Note: the PDK is modified. The flow below ran on IHP SG13G2 with a modified .lib file, in which the cells' delays, pin capacitances and power were randomly rescaled. The results are therefore not those of the original IHP SG13G2. The other PDK files (.lef, .gds, wire RC) are unchanged.

File: config.mk
export PLATFORM = ihp-sg13g2
export DESIGN_NAME = load_store_unit_flat
export DESIGN_NICKNAME = d
export VERILOG_FILES = /design/src/rtl/load_store_unit_if.sv /design/src/rtl/load_store_unit.sv /design/src/flat_wrapper.sv
export SDC_FILE = /design/constraint.sdc
export NUM_CORES = 1
export LEC_CHECK = 0
export BUFFER_PORTS_ARGS = -buffer_cell sg13g2_buf_4
export CORE_ASPECT_RATIO = 0.75
export CORE_MARGIN = 20
export CORE_UTILIZATION = 47
export CTS_CLUSTER_SIZE = 8
export DETAILED_ROUTE_END_ITERATION = 7
export LIB_FILES = /design/modified/sg13g2_stdcell_typ_1p20V_25C.lib
export PLACE_DENSITY_LB_ADDON = 0.15
export SLEW_MARGIN = 20
export SYNTH_ARGS = -nofsm -noshare
export SYNTH_HDL_FRONTEND = slang
export SYNTH_SLANG_ARGS = --single-unit
File: constraint.sdc
create_clock -name clock -period 1.24 [get_ports clock]
set_clock_uncertainty 0.2 [all_clocks]
set_input_delay 0.124 -clock clock [delete_from_list [all_inputs] [get_ports clock]]
set_output_delay 0.124 -clock clock [all_outputs]
set_load 0.03 [all_outputs]
File: src/rtl/load_store_unit_if.sv
// Request/writeback and data-memory bus bundle for load_store_unit.
// master = the LSU itself, slave = requester plus memory side.
interface load_store_unit_if;
  logic        lsu_valid;
  logic        lsu_load;
  logic [2:0]  lsu_func3;
  logic [31:0] lsu_addr;
  logic [31:0] lsu_wdata;
  logic [4:0]  lsu_rd;
  logic        lsu_busy;
  logic        lsu_done;
  logic [1:0]  lsu_error;
  logic        load_we;
  logic [4:0]  load_rd;
  logic [31:0] load_data;
  logic        mem_req;
  logic        mem_ready;
  logic        mem_we;
  logic [31:0] mem_addr;
  logic [3:0]  mem_wstrb;
  logic [31:0] mem_wdata;
  logic        mem_rsp_valid;
  logic [31:0] mem_rdata;

  modport master (
    input  lsu_valid, lsu_load, lsu_func3,
    input  lsu_addr, lsu_wdata, lsu_rd,
    output lsu_busy, lsu_done, lsu_error,
    output load_we, load_rd, load_data,
    output mem_req, mem_we, mem_addr,
    output mem_wstrb, mem_wdata,
    input  mem_ready, mem_rsp_valid, mem_rdata
  );

  modport slave (
    output lsu_valid, lsu_load, lsu_func3,
    output lsu_addr, lsu_wdata, lsu_rd,
    input  lsu_busy, lsu_done, lsu_error,
    input  load_we, load_rd, load_data,
    input  mem_req, mem_we, mem_addr,
    input  mem_wstrb, mem_wdata,
    output mem_ready, mem_rsp_valid, mem_rdata
  );
endinterface

File: src/rtl/load_store_unit.sv
// Memory-access stage: single-outstanding load/store bus master with
// lane alignment, load extension and misalign/func3/timeout errors.
module load_store_unit #(
  parameter int unsigned TIMEOUT_CYCLES = 255
) (
  input logic clock,
  input logic reset,
  load_store_unit_if.master bus
);

  typedef enum logic [1:0] {
    IDLE,
    REQ,
    WAIT,
    DONE
  } state_t;

  localparam int CW = $clog2(TIMEOUT_CYCLES + 1);
  localparam logic [CW-1:0] CNT_MAX = CW'(TIMEOUT_CYCLES);
  localparam logic [CW-1:0] CNT_TO = CW'(TIMEOUT_CYCLES - 1);

  localparam logic [1:0] E_OK = 2'b00;
  localparam logic [1:0] E_MIS = 2'b01;
  localparam logic [1:0] E_F3 = 2'b10;
  localparam logic [1:0] E_TO = 2'b11;

  state_t state, state_d;
  logic [CW-1:0] cnt, cnt_d;
  logic [1:0] err_q, err_d;

  logic c_load;
  logic [2:0] c_func3;
  logic [31:0] c_addr;
  logic [31:0] c_wdata;
  logic [4:0] c_rd;
  logic [4:0] rd_q;
  logic [31:0] data_q;

  logic take;
  logic fin_early;
  logic fin_bus;
  logic rsp_ok;

  logic illegal;
  logic misal;
  logic to_hit;
  logic [1:0] off;
  logic [31:0] shifted;
  logic [7:0] rbyte;
  logic [15:0] rhalf;
  logic [31:0] ext;
  logic [3:0] strb;
  logic [31:0] wdat;

  always_comb begin
    illegal = 1'b0;
    misal = 1'b0;
    unique case (1'b1)
      bus.lsu_func3 == 3'b000: illegal = 1'b0;
      bus.lsu_func3 == 3'b001: illegal = 1'b0;
      bus.lsu_func3 == 3'b010: illegal = 1'b0;
      bus.lsu_func3 == 3'b100: illegal = !bus.lsu_load;
      bus.lsu_func3 == 3'b101: illegal = !bus.lsu_load;
      default: illegal = 1'b1;
    endcase
    if (bus.lsu_func3[1:0] == 2'b01)
      misal = bus.lsu_addr[0];
    else if (bus.lsu_func3[1:0] == 2'b10)
      misal = |bus.lsu_addr[1:0];
  end

  assign to_hit = (cnt >= CNT_TO);

  always_comb begin
    state_d = state;
    cnt_d = cnt;
    err_d = err_q;
    take = 1'b0;
    fin_early = 1'b0;
    fin_bus = 1'b0;
    rsp_ok = 1'b0;
    unique case (state)
      IDLE: begin
        if (bus.lsu_valid) begin
          take = 1'b1;
          if (illegal) begin
            err_d = E_F3;
            state_d = DONE;
            fin_early = 1'b1;
          end else if (misal) begin
            err_d = E_MIS;
            state_d = DONE;
            fin_early = 1'b1;
          end else begin
            state_d = REQ;
            cnt_d = '0;
          end
        end
      end
      REQ: begin
        cnt_d = (cnt == CNT_MAX) ? cnt : cnt + 1'b1;
        if (bus.mem_ready) begin
          state_d = WAIT;
        end else if (to_hit) begin
          err_d = E_TO;
          state_d = DONE;
          fin_bus = 1'b1;
        end
      end
      WAIT: begin
        cnt_d = (cnt == CNT_MAX) ? cnt : cnt + 1'b1;
        // a response in the timeout cycle still completes normally
        if (bus.mem_rsp_valid) begin
          err_d = E_OK;
          state_d = DONE;
          fin_bus = 1'b1;
          rsp_ok = 1'b1;
        end else if (to_hit) begin
          err_d = E_TO;
          state_d = DONE;
          fin_bus = 1'b1;
        end
      end
      DONE: begin
        state_d = IDLE;
      end
      default: state_d = IDLE;
    endcase
  end

  assign off = c_addr[1:0];
  assign shifted = bus.mem_rdata >> {off, 3'b000};
  assign rbyte = shifted[7:0];
  assign rhalf = off[1] ? bus.mem_rdata[31:16]
                        : bus.mem_rdata[15:0];

  always_comb begin
    ext = bus.mem_rdata;
    unique case (1'b1)
      c_func3 == 3'b000: ext = {{24{rbyte[7]}}, rbyte};
      c_func3 == 3'b001: ext = {{16{rhalf[15]}}, rhalf};
      c_func3 == 3'b100: ext = {24'd0, rbyte};
      c_func3 == 3'b101: ext = {16'd0, rhalf};
      default: ext = bus.mem_rdata;
    endcase
  end

  always_comb begin
    strb = 4'b1111;
    wdat = c_wdata;
    unique case (1'b1)
      c_func3[1:0] == 2'b00: begin
        strb = 4'b0001 << off;
        wdat = {4{c_wdata[7:0]}};
      end
      c_func3[1:0] == 2'b01: begin
        strb = off[1] ? 4'b1100 : 4'b0011;
        wdat = {2{c_wdata[15:0]}};
      end
      default: begin
        strb = 4'b1111;
        wdat = c_wdata;
      end
    endcase
  end

  always_ff @(posedge clock or negedge reset) begin
    if (!reset) begin
      state <= IDLE;
      cnt <= '0;
      err_q <= E_OK;
      c_load <= 1'b0;
      c_func3 <= 3'd0;
      c_addr <= 32'd0;
      c_wdata <= 32'd0;
      c_rd <= 5'd0;
      rd_q <= 5'd0;
      data_q <= 32'd0;
    end else begin
      state <= state_d;
      cnt <= cnt_d;
      err_q <= err_d;
      if (take) begin
        c_load <= bus.lsu_load;
        c_func3 <= bus.lsu_func3;
        c_addr <= bus.lsu_addr;
        c_wdata <= bus.lsu_wdata;
        c_rd <= bus.lsu_rd;
      end
      if (fin_early) begin
        rd_q <= bus.lsu_rd;
        data_q <= 32'd0;
      end else if (fin_bus) begin
        rd_q <= c_rd;
        data_q <= (rsp_ok && c_load) ? ext : 32'd0;
      end
    end
  end

  logic in_req;
  logic in_done;

  assign in_req = (state == REQ);
  assign in_done = (state == DONE);

  assign bus.lsu_busy = (state != IDLE);
  assign bus.lsu_done = in_done;
  assign bus.lsu_error = in_done ? err_q : E_OK;
  assign bus.load_we = in_done && c_load && (err_q == E_OK);
  assign bus.load_rd = rd_q;
  assign bus.load_data = data_q;

  assign bus.mem_req = in_req;
  assign bus.mem_we = in_req && !c_load;
  assign bus.mem_addr = in_req ? {c_addr[31:2], 2'b00} : 32'd0;
  assign bus.mem_wstrb = (in_req && !c_load) ? strb : 4'b0000;
  assign bus.mem_wdata = (in_req && !c_load) ? wdat : 32'd0;

endmodule

File: src/flat_wrapper.sv
// flat-port wrapper written by rule: the top's interface ports become plain ports
module load_store_unit_flat 
#(
  parameter int unsigned TIMEOUT_CYCLES = 255
)
  (clock, reset, bus_lsu_valid, bus_lsu_load, bus_lsu_func3, bus_lsu_addr, bus_lsu_wdata, bus_lsu_rd, bus_lsu_busy, bus_lsu_done, bus_lsu_error, bus_load_we, bus_load_rd, bus_load_data, bus_mem_req, bus_mem_we, bus_mem_addr, bus_mem_wstrb, bus_mem_wdata, bus_mem_ready, bus_mem_rsp_valid, bus_mem_rdata);
  load_store_unit_if bus_i ();
  input logic clock;
  input logic reset;
  input wire logic [$bits(bus_i.lsu_valid)-1:0] bus_lsu_valid;
  input wire logic [$bits(bus_i.lsu_load)-1:0] bus_lsu_load;
  input wire logic [$bits(bus_i.lsu_func3)-1:0] bus_lsu_func3;
  input wire logic [$bits(bus_i.lsu_addr)-1:0] bus_lsu_addr;
  input wire logic [$bits(bus_i.lsu_wdata)-1:0] bus_lsu_wdata;
  input wire logic [$bits(bus_i.lsu_rd)-1:0] bus_lsu_rd;
  output wire logic [$bits(bus_i.lsu_busy)-1:0] bus_lsu_busy;
  output wire logic [$bits(bus_i.lsu_done)-1:0] bus_lsu_done;
  output wire logic [$bits(bus_i.lsu_error)-1:0] bus_lsu_error;
  output wire logic [$bits(bus_i.load_we)-1:0] bus_load_we;
  output wire logic [$bits(bus_i.load_rd)-1:0] bus_load_rd;
  output wire logic [$bits(bus_i.load_data)-1:0] bus_load_data;
  output wire logic [$bits(bus_i.mem_req)-1:0] bus_mem_req;
  output wire logic [$bits(bus_i.mem_we)-1:0] bus_mem_we;
  output wire logic [$bits(bus_i.mem_addr)-1:0] bus_mem_addr;
  output wire logic [$bits(bus_i.mem_wstrb)-1:0] bus_mem_wstrb;
  output wire logic [$bits(bus_i.mem_wdata)-1:0] bus_mem_wdata;
  input wire logic [$bits(bus_i.mem_ready)-1:0] bus_mem_ready;
  input wire logic [$bits(bus_i.mem_rsp_valid)-1:0] bus_mem_rsp_valid;
  input wire logic [$bits(bus_i.mem_rdata)-1:0] bus_mem_rdata;
  assign bus_i.lsu_valid = bus_lsu_valid;
  assign bus_i.lsu_load = bus_lsu_load;
  assign bus_i.lsu_func3 = bus_lsu_func3;
  assign bus_i.lsu_addr = bus_lsu_addr;
  assign bus_i.lsu_wdata = bus_lsu_wdata;
  assign bus_i.lsu_rd = bus_lsu_rd;
  assign bus_lsu_busy = bus_i.lsu_busy;
  assign bus_lsu_done = bus_i.lsu_done;
  assign bus_lsu_error = bus_i.lsu_error;
  assign bus_load_we = bus_i.load_we;
  assign bus_load_rd = bus_i.load_rd;
  assign bus_load_data = bus_i.load_data;
  assign bus_mem_req = bus_i.mem_req;
  assign bus_mem_we = bus_i.mem_we;
  assign bus_mem_addr = bus_i.mem_addr;
  assign bus_mem_wstrb = bus_i.mem_wstrb;
  assign bus_mem_wdata = bus_i.mem_wdata;
  assign bus_i.mem_ready = bus_mem_ready;
  assign bus_i.mem_rsp_valid = bus_mem_rsp_valid;
  assign bus_i.mem_rdata = bus_mem_rdata;
  load_store_unit #(.TIMEOUT_CYCLES(TIMEOUT_CYCLES)) u_core (.clock(clock), .reset(reset), .bus(bus_i));
endmodule
File: ihp-sg13g2_excerpts/config.mk
# Some lines of ihp-sg13g2/config.mk
# A value set with ?= is a default, which the design's own settings replace.
export DONT_USE_CELLS += \
sg13g2_lgcp_1 \
sg13g2_sighold \
sg13g2_slgcp_1 \
sg13g2_dfrbp_2
export CORE_MARGIN ?= 17.5
export PLACE_DENSITY ?= 0.65
export MIN_ROUTING_LAYER    ?= Metal2
export MAX_ROUTING_LAYER    ?= Metal5
File: ihp-sg13g2_excerpts/tech.lef
# Some lines of ihp-sg13g2/lef/sg13g2_tech.lef
LAYER Metal2
  TYPE ROUTING ;
  DIRECTION VERTICAL ;
  PITCH 0.48 ;
  WIDTH 0.20 ;
END Metal2
LAYER Metal3
  TYPE ROUTING ;
  DIRECTION HORIZONTAL ;
  PITCH 0.42 ;
  WIDTH 0.20 ;
END Metal3
LAYER Metal4
  TYPE ROUTING ;
  DIRECTION VERTICAL ;
  PITCH 0.48 ;
  WIDTH 0.20 ;
END Metal4
LAYER Metal5
  TYPE ROUTING ;
  DIRECTION HORIZONTAL ;
  PITCH 0.42 ;
  WIDTH 0.20 ;
END Metal5
# Some lines of ihp-sg13g2/lef/sg13g2_stdcell.lef
SITE CoreSite
  CLASS CORE ;
  SIZE 0.48 BY 3.78 ;
END CoreSite
File: ihp-sg13g2_excerpts/setRC.tcl
# Some lines of ihp-sg13g2/setRC.tcl
# kohm/um and pF/um, for estimates until the routed wires are extracted.
set_layer_rc -layer Metal2 -resistance 2.53519E-03 -capacitance 1.69121E-04
set_layer_rc -layer Metal3 -resistance 1.54329E-03 -capacitance 1.82832E-04
set_layer_rc -layer Metal4 -resistance 6.31424E-04 -capacitance 1.66454E-04
set_layer_rc -layer Metal5 -resistance 6.84051E-04 -capacitance 8.57431E-05
set_wire_rc -signal -resistance 2.07259E-03 -capacitance 1.73072E-04
set_wire_rc -clock -resistance 2.48603E-03 -capacitance 1.44812E-04
File: ihp-sg13g2_excerpts/modified/cells.lib
/* Modified .lib (not the original IHP SG13G2 values) */
/* An excerpt, not the whole library; the values are the modified ones that the flow read. It holds,
   for a selection of cell families, the type with the most total area after synthesis of the first
   run. It also covers part of the worst setup path after layout of the first run. Delay tables are
   given for some arcs of that path, cut to the rows and columns near its slews and loads. The other
   tables are samples, cut to their first index points. Everything else is left out. */
/* /design/modified/sg13g2_stdcell_typ_1p20V_25C.lib (modified) */
library (sg13g2_stdcell_typ_1p20V_25C) {
  delay_model : table_lookup;
  capacitive_load_unit (1,pf);
  leakage_power_unit : "1pW";
  time_unit : "1ns";
  voltage_unit : "1V";
  nom_voltage : 1.2;
  power_lut_template (POWER_7x7ds1) {
    variable_1 : input_transition_time;
    variable_2 : total_output_net_capacitance;
  }
  lu_table_template (TIMING_DELAY_7x7ds1) {
    variable_1 : input_net_transition;
    variable_2 : total_output_net_capacitance;
  }
  power_lut_template (passive_POWER_7x1ds1) {
    variable_1 : input_transition_time;
  }
  cell (sg13g2_a21oi_1) {
    area : 9.072;
    cell_leakage_power : 95.0159;
    pin (Y) {
      direction : "output";
      function : "!((A1*A2)+B1)";
      timing () {
        related_pin : "A1";
        timing_sense : negative_unate;
        timing_type : combinational;
        cell_rise (TIMING_DELAY_7x7ds1) {
          index_1 ("0.0186, 0.0966, 0.174");
          index_2 ("0.001, 0.0234");
          values ( \
            "0.0417501, 0.159046", \
            "0.0646565, 0.187934", \
            "0.0771956, 0.212222" \
          );
        }
      }
    }
    pin (A1) {
      direction : "input";
      capacitance : 0.00253169;
      rise_capacitance : 0.00250817;
      fall_capacitance : 0.00255521;
    }
    pin (A2) {
      direction : "input";
      capacitance : 0.00256157;
      rise_capacitance : 0.00260049;
      fall_capacitance : 0.00252265;
    }
    pin (B1) {
      direction : "input";
      capacitance : 0.00241776;
      rise_capacitance : 0.00247699;
      fall_capacitance : 0.00235854;
    }
  }
  cell (sg13g2_and2_1) {
    area : 9.072;
    cell_leakage_power : 77.0616;
    pin (X) {
      direction : "output";
      function : "(A*B)";
      timing () {
        related_pin : "A";
        timing_sense : positive_unate;
        timing_type : combinational;
        cell_rise (TIMING_DELAY_7x7ds1) {
          index_1 ("0.0186, 0.0966");
          index_2 ("0.001, 0.0234");
          values ( \
            "0.0570158, 0.116171", \
            "0.084699, 0.144691" \
          );
        }
      }
    }
    pin (A) {
      direction : "input";
      capacitance : 0.00231373;
      rise_capacitance : 0.00231538;
      fall_capacitance : 0.00231207;
    }
    pin (B) {
      direction : "input";
      capacitance : 0.00230787;
      rise_capacitance : 0.00235644;
      fall_capacitance : 0.00225929;
    }
  }
  cell (sg13g2_buf_1) {
    area : 7.2576;
    cell_leakage_power : 99.2853;
    pin (X) {
      direction : "output";
      function : "A";
    }
    pin (A) {
      direction : "input";
      capacitance : 0.00160701;
      rise_capacitance : 0.00162784;
      fall_capacitance : 0.00158618;
    }
  }
  cell (sg13g2_buf_16) {
    area : 45.36;
    pin (X) {
      direction : "output";
      function : "A";
      timing () {
        related_pin : "A";
        timing_sense : positive_unate;
        timing_type : combinational;
        cell_fall (TIMING_DELAY_7x7ds1) {
          index_1 ("0.0186, 0.0966");
          index_2 ("0.001, 0.3744");
          values ( \
            "0.0479734, 0.0984656", \
            "0.0761193, 0.127595" \
          );
        }
      }
    }
    pin (A) {
      direction : "input";
      capacitance : 0.0121054;
      rise_capacitance : 0.0123084;
      fall_capacitance : 0.0119024;
    }
  }
  cell (sg13g2_buf_2) {
    area : 9.072;
    pin (X) {
      direction : "output";
      function : "A";
      timing () {
        related_pin : "A";
        timing_sense : positive_unate;
        timing_type : combinational;
        cell_rise (TIMING_DELAY_7x7ds1) {
          index_1 ("0.0186, 0.0966, 0.174");
          index_2 ("0.001, 0.0468, 0.078");
          values ( \
            "0.0426119, 0.0959135, 0.129175", \
            "0.0710664, 0.125189, 0.158414", \
            "0.0894771, 0.144726, 0.178002" \
          );
        }
      }
    }
    pin (A) {
      direction : "input";
      capacitance : 0.00185967;
      rise_capacitance : 0.00189073;
      fall_capacitance : 0.00182862;
    }
  }
  cell (sg13g2_buf_8) {
    area : 23.5872;
    pin (X) {
      direction : "output";
      function : "A";
      timing () {
        related_pin : "A";
        timing_sense : positive_unate;
        timing_type : combinational;
        cell_rise (TIMING_DELAY_7x7ds1) {
          index_1 ("0.0186, 0.0966");
          index_2 ("0.001, 0.1872");
          values ( \
            "0.0424615, 0.0978204", \
            "0.0711957, 0.127448" \
          );
        }
        cell_fall (TIMING_DELAY_7x7ds1) {
          index_1 ("0.0186, 0.0966");
          index_2 ("0.001, 0.1872, 0.312");
          values ( \
            "0.047911, 0.0977238, 0.12487", \
            "0.0761505, 0.126883, 0.154074" \
          );
        }
      }
    }
    pin (A) {
      direction : "input";
      capacitance : 0.0060817;
      rise_capacitance : 0.00618328;
      fall_capacitance : 0.00598013;
    }
  }
  cell (sg13g2_dfrbpq_1) {
    area : 48.9888;
    cell_leakage_power : 255.258;
    pin (Q) {
      direction : "output";
      function : "IQ";
    }
    pin (CLK) {
      direction : "input";
      capacitance : 0.00232653;
      rise_capacitance : 0.00249425;
      fall_capacitance : 0.00213085;
      internal_power () {
        rise_power (passive_POWER_7x1ds1) {
          index_1 ("0.0186, 0.0966, 0.174");
          values ( \
            "0.00961072, 0.00927463, 0.0092976" \
          );
        }
      }
    }
    pin (D) {
      direction : "input";
      capacitance : 0.00119248;
      rise_capacitance : 0.00118401;
      fall_capacitance : 0.00120096;
    }
    pin (RESET_B) {
      direction : "input";
      capacitance : 0.00427279;
      rise_capacitance : 0.00428114;
      fall_capacitance : 0.00426584;
    }
    ff (IQ,IQN) {
      clear : "RESET_B'";
      clocked_on : "CLK";
      next_state : "D";
    }
  }
  cell (sg13g2_dfrbpq_2) {
    area : 50.8032;
    pin (Q) {
      direction : "output";
      function : "IQ";
      timing () {
        related_pin : "CLK";
        timing_sense : non_unate;
        timing_type : rising_edge;
        cell_fall (TIMING_DELAY_7x7ds1) {
          index_1 ("0.0186, 0.0966");
          index_2 ("0.001, 0.0468");
          values ( \
            "0.120093, 0.165002", \
            "0.147149, 0.192005" \
          );
        }
      }
    }
    pin (CLK) {
      direction : "input";
      capacitance : 0.00233441;
      rise_capacitance : 0.00250242;
      fall_capacitance : 0.0021384;
    }
    pin (D) {
      direction : "input";
      capacitance : 0.00119556;
      rise_capacitance : 0.0011872;
      fall_capacitance : 0.00120392;
    }
    pin (RESET_B) {
      direction : "input";
      capacitance : 0.0043098;
      rise_capacitance : 0.00431851;
      fall_capacitance : 0.00430256;
    }
    ff (IQ,IQN) {
      clear : "RESET_B'";
      clocked_on : "CLK";
      next_state : "D";
    }
  }
  cell (sg13g2_inv_1) {
    area : 5.4432;
    cell_leakage_power : 52.2927;
    pin (Y) {
      direction : "output";
      function : "!(A)";
      timing () {
        related_pin : "A";
        timing_sense : negative_unate;
        timing_type : combinational;
        cell_rise (TIMING_DELAY_7x7ds1) {
          index_1 ("0.0186, 0.0966, 0.174");
          index_2 ("0.001, 0.0234");
          values ( \
            "0.0213873, 0.0882928", \
            "0.0414267, 0.132474", \
            "0.0514377, 0.167471" \
          );
        }
      }
    }
    pin (A) {
      direction : "input";
      capacitance : 0.00252336;
      rise_capacitance : 0.0025689;
      fall_capacitance : 0.00247782;
    }
  }
  cell (sg13g2_mux2_1) {
    area : 18.144;
    cell_leakage_power : 133.023;
    pin (X) {
      direction : "output";
      function : "(!S*A0)+(S*A1)";
      timing () {
        related_pin : "A0";
        timing_sense : positive_unate;
        timing_type : combinational;
        cell_rise (TIMING_DELAY_7x7ds1) {
          index_1 ("0.0186, 0.0966, 0.174");
          index_2 ("0.001, 0.0234");
          values ( \
            "0.0769849, 0.1458", \
            "0.111591, 0.18073", \
            "0.13514, 0.20515" \
          );
        }
      }
      internal_power () {
        related_pin : "S";
        rise_power (POWER_7x7ds1) {
          index_1 ("0.0186, 0.0966");
          index_2 ("0.001, 0.0234");
          values ( \
            "0.00490146, 0.00510698", \
            "0.00485213, 0.00504723" \
          );
        }
      }
    }
    pin (A0) {
      direction : "input";
      capacitance : 0.00236347;
      rise_capacitance : 0.00239956;
      fall_capacitance : 0.00232737;
    }
    pin (A1) {
      direction : "input";
      capacitance : 0.00245192;
      rise_capacitance : 0.00248787;
      fall_capacitance : 0.00241597;
    }
    pin (S) {
      direction : "input";
      capacitance : 0.00429276;
      rise_capacitance : 0.0043321;
      fall_capacitance : 0.00425343;
    }
  }
  cell (sg13g2_nand2_1) {
    area : 7.2576;
    cell_leakage_power : 35.7481;
    pin (Y) {
      direction : "output";
      function : "!(A*B)";
      internal_power () {
        related_pin : "B";
        rise_power (POWER_7x7ds1) {
          index_1 ("0.0186, 0.0966");
          index_2 ("0.001, 0.0234, 0.039");
          values ( \
            "0.000978257, 0.00105225, 0.00103987", \
            "0.000901751, 0.000983979, 0.000986585" \
          );
        }
      }
    }
    pin (A) {
      direction : "input";
      capacitance : 0.00222217;
      rise_capacitance : 0.00225428;
      fall_capacitance : 0.00219005;
    }
    pin (B) {
      direction : "input";
      capacitance : 0.00229315;
      rise_capacitance : 0.00238394;
      fall_capacitance : 0.00220235;
    }
  }
  cell (sg13g2_nand2b_1) {
    area : 9.072;
    pin (Y) {
      direction : "output";
      function : "!(!A_N*B)";
      timing () {
        related_pin : "B";
        timing_sense : negative_unate;
        timing_type : combinational;
        cell_fall (TIMING_DELAY_7x7ds1) {
          index_1 ("0.0186, 0.0966");
          index_2 ("0.001, 0.0234, 0.039");
          values ( \
            "0.0397482, 0.139131, 0.206285", \
            "0.0642276, 0.176364, 0.244489" \
          );
        }
      }
    }
    pin (A_N) {
      direction : "input";
      capacitance : 0.00172648;
      rise_capacitance : 0.00174952;
      fall_capacitance : 0.00170344;
    }
    pin (B) {
      direction : "input";
      capacitance : 0.00232953;
      rise_capacitance : 0.00242066;
      fall_capacitance : 0.00223842;
    }
  }
  cell (sg13g2_nor2_1) {
    area : 7.2576;
    cell_leakage_power : 42.291;
    pin (Y) {
      direction : "output";
      function : "!(A+B)";
    }
    pin (A) {
      direction : "input";
      capacitance : 0.00316231;
      rise_capacitance : 0.00313267;
      fall_capacitance : 0.00319195;
    }
    pin (B) {
      direction : "input";
      capacitance : 0.00303582;
      rise_capacitance : 0.00311248;
      fall_capacitance : 0.00295915;
    }
  }
  cell (sg13g2_nor2b_2) {
    area : 12.7008;
    pin (Y) {
      direction : "output";
      function : "!(A+!B_N)";
      timing () {
        related_pin : "A";
        timing_sense : negative_unate;
        timing_type : combinational;
        cell_rise (TIMING_DELAY_7x7ds1) {
          index_1 ("0.0186, 0.0966");
          index_2 ("0.001, 0.0468");
          values ( \
            "0.0411673, 0.22367", \
            "0.0687491, 0.271006" \
          );
        }
      }
    }
    pin (A) {
      direction : "input";
      capacitance : 0.00589852;
      rise_capacitance : 0.0060611;
      fall_capacitance : 0.00573594;
    }
    pin (B_N) {
      direction : "input";
      capacitance : 0.00278769;
      rise_capacitance : 0.00283402;
      fall_capacitance : 0.00274136;
    }
  }
  cell (sg13g2_o21ai_1) {
    area : 9.072;
    cell_leakage_power : 56.988;
    pin (Y) {
      direction : "output";
      function : "!((A1+A2)*B1)";
      timing () {
        related_pin : "A1";
        timing_sense : negative_unate;
        timing_type : combinational;
        cell_rise (TIMING_DELAY_7x7ds1) {
          index_1 ("0.0186, 0.0966, 0.174");
          index_2 ("0.001, 0.0234");
          values ( \
            "0.0688467, 0.230336", \
            "0.0982087, 0.263713", \
            "0.117301, 0.292278" \
          );
        }
      }
    }
    pin (A1) {
      direction : "input";
      capacitance : 0.00279839;
      rise_capacitance : 0.00287527;
      fall_capacitance : 0.0027215;
    }
    pin (A2) {
      direction : "input";
      capacitance : 0.0027727;
      rise_capacitance : 0.00292786;
      fall_capacitance : 0.00261754;
    }
    pin (B1) {
      direction : "input";
      capacitance : 0.00266399;
      rise_capacitance : 0.00273868;
      fall_capacitance : 0.0025893;
    }
  }
  cell (sg13g2_or2_1) {
    area : 9.072;
    cell_leakage_power : 58.5964;
    pin (X) {
      direction : "output";
      function : "(A+B)";
      timing () {
        related_pin : "A";
        timing_sense : positive_unate;
        timing_type : combinational;
        cell_rise (TIMING_DELAY_7x7ds1) {
          index_1 ("0.0186, 0.0966");
          index_2 ("0.001, 0.0234, 0.039");
          values ( \
            "0.0732767, 0.159043, 0.215506", \
            "0.12159, 0.208036, 0.264568" \
          );
        }
      }
    }
    pin (A) {
      direction : "input";
      capacitance : 0.00175281;
      rise_capacitance : 0.0017461;
      fall_capacitance : 0.00175951;
    }
    pin (B) {
      direction : "input";
      capacitance : 0.00163096;
      rise_capacitance : 0.00166776;
      fall_capacitance : 0.00159414;
    }
  }
  cell (sg13g2_tielo) {
    area : 7.2576;
    cell_leakage_power : 53.7986;
    pin (L_LO) {
      direction : "output";
      function : "0";
    }
  }
}
Results with the modified .lib:
Cells and area after synthesis of the first run, for the excerpt's cell types
{ "synth_cell_usage": {"columns": ["lib_cell", "count", "area_um2"], "rows": [
  ["dfrbpq_1", 122, 5976.6],
  ["mux2_1", 91, 1651.1],
  ["nand2_1", 77, 558.8],
  ["a21oi_1", 61, 553.4],
  ["and2_1", 52, 471.7],
  ["o21ai_1", 45, 408.2],
  ["buf_1", 35, 254.0],
  ["nor2_1", 31, 225.0],
  ["inv_1", 22, 119.8],
  ["buf_8", 5, 117.9],
  ["buf_2", 8, 72.6],
  ["buf_16", 1, 45.4],
  ["nand2b_1", 3, 27.2],
  ["or2_1", 3, 27.2],
  ["tielo", 1, 7.3],
  ["other types (19)", 91, 1101.0],
  ["total", 648, 11617.3]
]} }

Slew, load and delay along the final worst setup path of the first run
Loads are pin plus wire capacitance. Wire resistance can move a delay away from a plain table lookup.
{ "layout_path_start": {"kind": "register -> output", "launch_clk_at_ns": 0.2297} }
{ "layout_arcs": {"columns": ["lib_cell", "arc", "edge_in_out", "input_wire_delay_ns", "input_slew_ns", "fanout", "load_cap_pF", "cell_delay_ns"], "rows": [
  ["dfrbpq_2", "CLK to Q", "rise to fall", 0.0000, 0.0171, 2, 0.0137, 0.1320],
  ["buf_8", "A to X", "fall to fall", 0.0001, 0.0246, 6, 0.0322, 0.0582],
  ["nor2b_2", "A to Y", "fall to rise", 0.0004, 0.0205, 2, 0.0066, 0.0642],
  ["buf_2", "A to X", "rise to rise", 0.0000, 0.0601, 2, 0.0059, 0.0635],
  ["nand2b_1", "B to Y", "rise to fall", 0.0000, 0.0196, 1, 0.0076, 0.0692],
  ["buf_8", "A to X", "fall to fall", 0.0001, 0.0598, 5, 0.0533, 0.0762],
  ["buf_16", "A to X", "fall to fall", 0.0009, 0.0270, 2, 0.0170, 0.0532],
  ["buf_16", "A to X", "fall to fall", 0.0003, 0.0148, 8, 0.0614, 0.0546],
  ["nor2_2", "B to Y", "fall to rise", 0.0005, 0.0202, 1, 0.0105, 0.0812],
  ["buf_8", "A to X", "rise to rise", 0.0002, 0.0872, 1, 0.0374, 0.0785]
]} }
{ "layout_capture": {"t_arrival_ns": 0.9638, "required_time_ns": 0.9160, "slack_ns": -0.0478} }

Results with the modified .lib:
==> results.py, run 1 <==
metrics = {
    "critical_path": {
        "timing.critical_path.to_type": "output port",
        "criticalPathCategory": "reg2out",
        "worstPathCellList": "buf_8 -> nor2b_2 -> buf_2 -> nand2b_1 -> buf_8 -> buf_16 -> buf_16 -> nor2_2 -> buf_8",
        "critPathSlowestCell": "dfrbpq_2",
        "critical-path-top-delay-family": "buffers and inverters",
        "crit_path_max_fanout": 8,
        "worst-path-buf-inv": 6,
        "critical-path-top-cell-by-count": "buf_8",
        "startpoint_type": "flip-flop",
        "cpPeakStageDelay_ns": 0.13,
        "worst_ep_arrival_time_ns": 0.96,
        "worst_ep_required_time_ns": 0.92,
    },
    "sta": {
        "finalCriticalPeriod_ns": 1.29,
        "count_of_endpoints_failing_setup_in_the_final_report": 47,
        "fanout_violations": 1,
        "slew_violations": 0,
        "timing.final.hold_violations": 0,
        "grt_setup_unrepaired": "true",
        "setup_slack_ns": -0.0478,
        "remaining_max_slew_budget_at_the_tightest_pin_pct": 90.6,
        "finalCritPeriodShare_pct": 104,
        "highest_clock_rate_mhz": 777,
        "tightest_slew_ns": 0.235,
    },
    "finish": {
        "fillers": 765,
        "drive_above_1_share_pct": 35.9,
        "flow.area_growth_from_synthesis_pct": 69.4,
        "diodes": 0,
        "finalNetCount": 1203,
    },
    "global_routing": {
        "first_pass_grt_wire_length_um": 51200,
        "overflow": 0,
        "grt_antenna_before_repair": 0,
        "grt_use_metal2_pct": 30.5,
        "first_global_vias": 6711,
        "largest_net_degree_at_the_start_of_global_routing": 17,
        "busiest_layer_in_global_routing": "Metal2",
        "gr-usage-metal3_pct": 17.4,
        "grt.metal4_usage_pct": 0.125,
        "grt_use_total_pct": 11.6,
    },
    "placed_design": {
        "numPortBuffers": 219,
        "detailed_place_hpwl_um": 24400,
        "preCtsSetupSlack_ns": -0.116,
        "globalplace.congestion": 0.555,
    },
    "floorplan": {
        "initial_core_utilization_pct": 48.5,
        "placement_row_count": 35,
        "tapcell.inserted": 0,
        "die_x_um": 222,
        "placeableCoreArea_um2": 23900,
        "die_height_um": 176,
        "floorplan.io_pins": 222,
        "dieArea_um2": 39000,
    },
    "clocking": {
        "cts_htree_levels": 5,
        "worstSkewPairLatency_ns": 0.23,
        "clk_pin_slew_ns": 0.02,
        "num_clock_sinks": 122,
        "cts-root-to-sink-buffers": 3,
        "clockRootBuffer": "buf_8",
        "tritoncts.num_buffers": 49,
        "cts_tree": "built",
    },
    "logic_synthesis": {
        "synth-warning-count": 1,
        "synth.ff_latch_count": 122,
        "yosysMostFrequentCell": "dfrbpq_1",
        "synthTopCellsByCount": "122 x dfrbpq_1, 91 x mux2_1, 77 x nand2_1",
        "post_synthesis_cell_type_with_the_largest_combined_area": "dfrbpq_1",
        "synth_top_area_share_pct": 51.4,
        "synth.top_cells.by_area": "dfrbpq_1 51%, mux2_1 14%, nand2_1 4.8%",
        "dominantRegCellSynth": "dfrbpq_1",
        "mappedNetlistArea_um2": 11600,
        "ys_types": 34,
        "post_syn_instances": 648,
        "postSynthAreaPerCell_um2": 17.9,
        "synth.yosys.seq_area_share_pct": 51.4,
    },
    "detailed_routing": {
        "vias": 6598,
        "drt_pre_antenna_iters": 4,
        "postRouteWirelength_um": 35600,
        "drc_errors": 0,
        "avgRoutedWirePerCell_um": 32.4,
        "route.detailed.vias_per_inst": 6.01,
        "drt.antenna.violating_nets": 0,
        "drt_iter0_markers": 418,
    },
    "status": {
        "violations": "max-fanout violations, negative setup slack",
        "outcome": "finished with violations",
    },
    "flow_run": {
        "maxCapViolCount": 0,
    },
    "power_and_ir_drop": {
        "total_leakage_power_nw": 437,
        "vdd_drop_max_v": 0.0213,
        "p_total_mw": 18.7,
        "pwr_density_nw_per_um2": 948,
    },
    "worst_hold_path": {
        "hold_path.class": "reg2reg",
    },
}
per-stage QoR:
step	std cells	utilization, %	cell area [um2]	hold slack [ns]	TNS (ns)
floorplan	649	-	11600	-0.00615	-0.0323
global placement	913	62.4	14900	0.0131	-2.27
detailed placement	913	62.4	14900	0.0149	-6.40
CTS	1082	79.7	19100	0.0190	-1.40
global route	1098	82.2	19700	0.0280	-6.70
finish	1098	82.2	19700	0.0208	-0.874
final timing paths:
path,from,to,slack (ns),cells after the start
setup reg to reg,u_core.state[0]$_DFFE_PN0P_,u_core.bus.load_rd[4]$_DFFE_PN0P_,0.01,7
hold reg to reg,u_core.bus.load_data[5]$_DFFE_PN0P_,u_core.bus.load_data[5]$_DFFE_PN0P_,0.02,2
hold / removal,u_core.bus.load_data[5]$_DFFE_PN0P_,u_core.bus.load_data[5]$_DFFE_PN0P_,0.02,2
max in group asynchronous,reset,u_core.c_wdata[25]$_DFFE_PN0P_,0.31,5
setup / recovery,u_core.state[1]$_DFFE_PN0P_,bus_mem_wdata[18],-0.05,9
min in group asynchronous,reset,u_core.err_q[1]$_DFFE_PN0P_,0.12,2
cells by family after synthesis:
group / Yosys count / share of synthesized area [%]
multiplexers: 92 / 14.5
buffers and inverters: 85 / 6.97
other: 1 / 0.0625
flip-flops: 122 / 51.4
AND/OR/NAND/NOR: 214 / 15.6
AO/OA/AOI/OAI: 134 / 11.4
worst register-to-register path, stage by stage (launching register included):
cell and delay, ns:
dfrbpq_2 0.13, buf_1 0.06, nor2_2 0.11, inv_4 0.05
nor3_2 0.15, and2_2 0.17, mux2_1 0.18, mux2_1 0.11
area by class of cell:
class,count,area (um2),share of cell area [%]
multi-input combinational,440,5050,25.6
sequential,122,5980,30.4
clock buffer,50,1510,7.68
timing repair buffer,455,6950,35.3
tie,2,14.5,0.0737
inverter,23,142,0.719
clock inverter,6,32.7,0.166
sequential cells by signal, indices dropped and copies added, names as in the netlist:
signal,cells
u_core.c_func3,3
u_core.c_rd,5
u_core.bus.load_data,32
u_core.c_wdata,32
u_core.bus.load_rd,5
u_core.cnt,8
u_core.state,2
u_core.err_q,2
u_core.c_addr,32
u_core.c_load,1
routing by layer:
layer,wire [um],part of all wire (%)
Metal2,19100,54
Metal3,14900,42
Metal4,1530,4.3
Metal5,0,0
what timing repair did:
item | 4_1_cts | 5_1_grt
hold endpoints to repair | 133 | 0
gates resized for setup | 118 | 79
setup buffers | 4 | 17
setup endpoints to repair | 144 | 158
pin swaps | 12 | 25
hold buffers | 109 | 0
placed cells by master (no fill, tap or decap), drive strengths merged, types with 2 or more instances in the layout:
cell type / synthesis / final
a21o: 7 / 7
a21oi: 61 / 61
a221oi: 13 / 13
a22oi: 8 / 8
and2: 52 / 52
and3: 2 / 2
buf: 62 / 396
dfrbpq: 122 / 122
dlygate4sd3: 0 / 109
inv: 23 / 29
mux2: 91 / 91
nand2: 79 / 79
nand2b: 3 / 3
nand3: 11 / 11
nand4: 2 / 2
nor2: 33 / 33
nor2b: 8 / 8
nor3: 14 / 14
nor4: 4 / 4
o21ai: 45 / 45
or2: 3 / 3
tielo: 1 / 2
report_power, final:
group	internal [mW]	total [mW]	switching, mW
clock	2.83	4.16	1.33
sequential	6.75	7.52	0.776
combinational	3.05	6.98	3.93
total	12.6	18.7	6.03
(Power assumes the default switching activity.)
==> run 2: changes to the inputs <==
--- a/config.mk
+++ b/config.mk
@@ -13,6 +13,7 @@
 export DETAILED_ROUTE_END_ITERATION = 7
 export LIB_FILES = /design/modified/sg13g2_stdcell_typ_1p20V_25C.lib
 export PLACE_DENSITY_LB_ADDON = 0.15
+export SKIP_CTS_REPAIR_TIMING = 1
 export SLEW_MARGIN = 20
 export SYNTH_ARGS = -nofsm -noshare
 export SYNTH_HDL_FRONTEND = slang
Results with the modified .lib:
==> results.py, run 2 (same netlist as run 1, synthesis figures left out) <==
metrics = {
    "critical_path": {
        "criticalPathCategory": "reg2out",
        "critPathLaunch": "u_core.state[0]$_DFFE_PN0P_",
        "critical_path.reg2reg.startpoint": "u_core.c_addr[0]$_DFFE_PN0P_",
        "worst_ep_required_time_ns": 0.92,
        "worstPathCellList": "nor2b_2 -> buf_2 -> nand2b_1 -> buf_8 -> buf_16 -> nor2_1 -> buf_4",
        "critPathSlowestCell": "nor2_1",
        "critical-path-top-delay-family": "simple AND/OR/NAND/NOR gates",
        "r2r_setup_slack_ns": -0.06,
        "timing.reg2reg.worst_path_depth": 7,
        "worstSetupPathDepth": 7,
        "cpPeakStageDelay_ns": 0.14,
        "timing.critical_path.to_type": "output port",
        "worst-path-buf-inv": 4,
        "startpoint_type": "flip-flop",
        "crit_path_max_fanout": 6,
        "worst_ep_arrival_time_ns": 1.03,
    },
    "power_and_ir_drop": {
        "p_total_mw": 18.7,
        "total_leakage_power_nw": 439,
        "pwr_density_nw_per_um2": 949,
        "vdd_drop_max_v": 0.0345,
    },
    "floorplan": {
        "placement_row_count": 35,
        "die_x_um": 222,
        "initial_core_utilization_pct": 48.5,
        "floorplan.io_pins": 222,
        "dieArea_um2": 39000,
        "placeableCoreArea_um2": 23900,
        "tapcell.inserted": 0,
        "die_height_um": 176,
    },
    "worst_hold_path": {
        "min_path_cells": 2,
        "timing.hold.worst.start": "u_core.bus.load_data[5]$_DFFE_PN0P_",
        "hold_path.class": "reg2reg",
    },
    "finish": {
        "final_cell_mix": "156 x buf_4, 118 x dfrbpq_1, 109 x dlygate4sd3_1",
        "finish.instance_area_um2": 19700,
        "fillers": 761,
        "flow.area_growth_from_synthesis_pct": 69.5,
        "layout_commonest_cell": "buf_4",
        "drive_above_1_share_pct": 34.2,
        "finalNetCount": 1205,
        "diodes": 0,
    },
    "sta": {
        "finalCritPeriodShare_pct": 109,
        "fin_tns_setup_ns": -1.57,
        "whs_ns": 0.0198,
        "finalCriticalPeriod_ns": 1.36,
        "tightest_slew_ns": 0.277,
        "fanout_violations": 1,
        "highest_clock_rate_mhz": 738,
        "timing.final.hold_violations": 0,
        "remaining_max_slew_budget_at_the_tightest_pin_pct": 89.0,
        "setup_slack_ns": -0.116,
        "slew_violations": 0,
        "count_of_endpoints_failing_setup_in_the_final_report": 43,
        "grt_setup_unrepaired": "true",
    },
    "detailed_routing": {
        "route.layer.metal2.wl_um": 19400,
        "drc_errors": 0,
        "avgRoutedWirePerCell_um": 32.4,
        "wl_metal4_um": 1360,
        "drt.antenna.violating_nets": 0,
        "metal3RoutedLength_um": 14900,
        "route.detailed.vias_per_inst": 5.93,
        "postRouteWirelength_um": 35600,
        "drt_pre_antenna_iters": 4,
        "drt_iter0_markers": 308,
        "vias": 6525,
    },
    "clocking": {
        "clockRootBuffer": "buf_8",
        "num_clock_sinks": 122,
        "cts_tree": "built",
        "clk_pin_slew_ns": 0.02,
        "tritoncts.num_buffers": 49,
        "cts_htree_levels": 5,
        "cts-root-to-sink-buffers": 3,
        "worstSkewPairLatency_ns": 0.23,
    },
    "global_routing": {
        "largest_net_degree_at_the_start_of_global_routing": 17,
        "grt_antenna_before_repair": 0,
        "first_pass_grt_wire_length_um": 45300,
        "first_global_vias": 6159,
        "grt_use_total_pct": 10.2,
        "overflow": 0,
    },
    "placed_design": {
        "detailed_place_hpwl_um": 24400,
        "globalplace.congestion": 0.555,
        "preCtsSetupSlack_ns": -0.116,
        "placed_cell_area_um2": 14900,
        "numPortBuffers": 219,
    },
    "status": {
        "outcome": "finished with violations",
        "violations": "max-fanout violations, negative setup slack",
    },
    "flow_run": {
        "maxCapViolCount": 0,
    },
}
run 2: cell types whose count changed in the layout (fill, tap and decap cells not counted), sizes merged:
cell / delta
buf: +2
run 2: where the power goes:
part | internal (mW) | switching (mW)
sequential | 6.75 | 0.776
clock | 2.83 | 1.33
combinational | 3.08 | 3.93
run 2: per-layer routing:
metal / GRT usage (%) / part of all wire, %
Metal2: 25.0 / 54
Metal5: 0 / 0
Metal4: 0.0566 / 3.8
Metal3: 16.7 / 42
run 2: final timing paths:
kind	to
min	u_core.bus.load_data[5]$_DFFE_PN0P_
min reg2reg	u_core.bus.load_data[5]$_DFFE_PN0P_
min in group asynchronous	u_core.err_q[1]$_DFFE_PN0P_
max reg2reg	u_core.bus.load_data[0]$_DFFE_PN0P_
max	bus_mem_wdata[22]
max in group asynchronous	u_core.c_wdata[25]$_DFFE_PN0P_
run 2: metrics by stage:
stage	instances	utilization, %
floorplan	649	-
global placement	913	62.4
detailed placement	913	62.4
CTS	969	68.8
global route	1100	82.2
finish	1100	82.2
run 2: area by class of cell:
cell class / instances / area [um2] / share of cell area, %
clock buffers: 50 / 1510 / 7.68
clock inverters: 6 / 32.7 / 0.166
multi-input cells: 440 / 5040 / 25.6
flip-flops and latches: 122 / 5980 / 30.4
tie cells: 2 / 14.5 / 0.0737
repair buffers: 457 / 6970 / 35.4
inverters: 23 / 136 / 0.691
run 2: worst register-to-register path, delay by kind of cell (launching register included):
family	cells	stage delay [ns]
simple gates	3	0.49
buf+inv	2	0.22
flops	1	0.16
compound gates	2	0.15
==> run 3: changes to the inputs <==
--- a/config.mk
+++ b/config.mk
@@ -7,8 +7,8 @@
 export LEC_CHECK = 0
 export BUFFER_PORTS_ARGS = -buffer_cell sg13g2_buf_4
 export CORE_ASPECT_RATIO = 0.75
-export CORE_MARGIN = 20
 export CORE_UTILIZATION = 47
+export CTS_CLUSTER_DIAMETER = 60
 export CTS_CLUSTER_SIZE = 8
 export DETAILED_ROUTE_END_ITERATION = 7
 export LIB_FILES = /design/modified/sg13g2_stdcell_typ_1p20V_25C.lib
==> constraint.sdc (replaced) <==
create_clock -name clock -period 1.24 [get_ports clock]
set_clock_uncertainty 0.2 [all_clocks]
set_input_delay 0 -clock clock [delete_from_list [all_inputs] [get_ports clock]]
set_output_delay 0 -clock clock [all_outputs]
set_load 0.03 [all_outputs]
Results with the modified .lib:
==> results.py, run 3 (same netlist as run 1, synthesis figures left out) <==
metrics = {
    "status": {
        "outcome": "finished with violations",
        "violations": "max-fanout violations, negative setup slack",
    },
    "finish": {
        "final_cell_mix": "188 x buf_4, 132 x dlygate4sd3_1, 120 x dfrbpq_1",
        "post-route-util_pct": 82.1,
        "layout_commonest_cell": "buf_4",
        "finalNetCount": 1223,
        "drive_above_1_share_pct": 32.7,
        "flow.area_growth_from_synthesis_pct": 69.1,
        "fillers": 766,
        "finish.instance_area_um2": 19600,
        "diodes": 0,
    },
    "clocking": {
        "cts-root-to-sink-buffers": 3,
        "num_clock_sinks": 122,
        "clk_pin_slew_ns": 0.02,
        "cts_tree": "built",
        "cts_htree_levels": 5,
        "clockRootBuffer": "buf_8",
        "worstSkewPairLatency_ns": 0.23,
        "tritoncts.num_buffers": 49,
    },
    "sta": {
        "remaining_max_slew_budget_at_the_tightest_pin_pct": 89.3,
        "timing.final.hold_violations": 0,
        "fanout_violations": 1,
        "count_of_endpoints_failing_setup_in_the_final_report": 2,
        "grt_setup_unrepaired": "true",
        "slew_violations": 0,
        "finalCritPeriodShare_pct": 101,
        "highest_clock_rate_mhz": 796,
        "finalCriticalPeriod_ns": 1.26,
        "tightest_slew_ns": 0.269,
        "fin_tns_setup_ns": -0.0256,
        "setup_slack_ns": -0.0164,
    },
    "global_routing": {
        "first_pass_grt_wire_length_um": 43900,
        "grt_use_total_pct": 10.4,
        "overflow": 0,
        "first_global_vias": 6150,
        "grt_antenna_before_repair": 0,
        "largest_net_degree_at_the_start_of_global_routing": 17,
    },
    "critical_path": {
        "crit_path_max_fanout": 8,
        "worst_ep_arrival_time_ns": 1.06,
        "criticalPathCategory": "reg2out",
        "worst_ep_required_time_ns": 1.04,
        "timing.critical_path.to_type": "output port",
        "startpoint_type": "flip-flop",
    },
    "floorplan": {
        "die_height_um": 171,
        "initial_core_utilization_pct": 48.5,
        "tapcell.inserted": 0,
        "die_x_um": 217,
        "placeableCoreArea_um2": 23900,
        "floorplan.io_pins": 222,
        "dieArea_um2": 37100,
        "placement_row_count": 35,
    },
    "power_and_ir_drop": {
        "vdd_drop_max_v": 0.0294,
        "p_total_mw": 18.2,
        "pwr-share-comb_pct": 36.4,
        "pwr_density_nw_per_um2": 928,
        "clkPwrFrac_pct": 22.5,
        "power.sequential.fraction_pct": 41.2,
        "switchingPower_mw": 5.88,
        "internal_power_mw": 12.4,
        "total_leakage_power_nw": 433,
        "netSwitchingFraction_pct": 32.2,
    },
    "detailed_routing": {
        "postRouteWirelength_um": 34200,
        "drt_pre_antenna_iters": 4,
        "drt.antenna.violating_nets": 0,
        "vias": 6620,
        "route.detailed.vias_per_inst": 5.93,
        "avgRoutedWirePerCell_um": 30.6,
        "drt_iter0_markers": 395,
        "drc_errors": 0,
    },
    "worst_hold_path": {
        "hold_path.class": "in2reg",
    },
    "placed_design": {
        "globalplace.congestion": 0.578,
        "placed_cell_area_um2": 14900,
        "numPortBuffers": 219,
        "detailed_place_hpwl_um": 23200,
    },
    "flow_run": {
        "maxCapViolCount": 0,
    },
}
-- run 3: critical path: stages, from the launching register on --
cell	delay (ns)
dfrbpq_2	0.14
buf_8	0.06
nor2b_2	0.13
buf_2	0.07
nand2b_1	0.07
buf_8	0.08
buf_8	0.06
buf_16	0.05
nor2_2	0.09
buf_8	0.08
-- run 3: worst paths after layout --
path | to | depth (start not counted) | from | slack (ns)
min in group asynchronous | u_core.cnt[4]$_DFFE_PN0P_ | 3 | reset | 0.10
worst min-delay path | u_core.c_wdata[28]$_DFFE_PN0P_ | 3 | bus_lsu_wdata[28] | 0.008
max in group asynchronous | u_core.bus.load_data[14]$_DFFE_PN0P_ | 5 | reset | 0.41
worst min register to register | u_core.bus.load_data[8]$_DFFE_PN0P_ | 2 | u_core.bus.load_data[8]$_DFFE_PN0P_ | 0.02
worst max-delay path | bus_mem_wdata[22] | 9 | u_core.state[0]$_DFFE_PN0P_ | -0.02
worst max register to register | u_core.bus.load_data[2]$_DFFE_PN0P_ | 6 | u_core.c_addr[0]$_DFFE_PN0P_ | 0.01
-- run 3: layout make-up --
class                           instances  area [um2]  share of cell area (%)
Clock buffer                           49        1500                    7.66
Clock inverter                          6        32.7                   0.166
Inverter                               23         147                   0.748
Multi-Input combinational cell        440        5030                    25.6
Sequential cell                       122        5980                    30.4
Tie cell                                2        14.5                  0.0739
Timing Repair Buffer                  475        6940                    35.3
-- run 3: power groups by stage --
stage	clock [mW]	sequential, mW	combinational, mW
floorplan	0	7.41	3.38
detailed placement	0	7.44	5.43
global route	4.32	7.64	7.18
global placement	0	7.41	5.28
finish	4.10	7.51	6.63
CTS	4.09	7.45	5.47
-- run 3: through the flow --
step | setup slack [ns] | hold slack, ns | instances
final | -0.0164 | 0.00791 | 1117
after floorplan | -0.00646 | -0.130 | 649
after global placement | 0.0621 | -0.0421 | 913
after detailed placement | -0.00114 | -0.0431 | 913
after CTS | -0.206 | -0.295 | 968
after global routing | -0.0948 | -0.00822 | 1117
-- run 3: layer usage --
metal	GRT usage [%]	routed length, um
Metal2	26.0	18600
Metal3	16.8	13900
Metal4	0	1700
Metal5	0	24
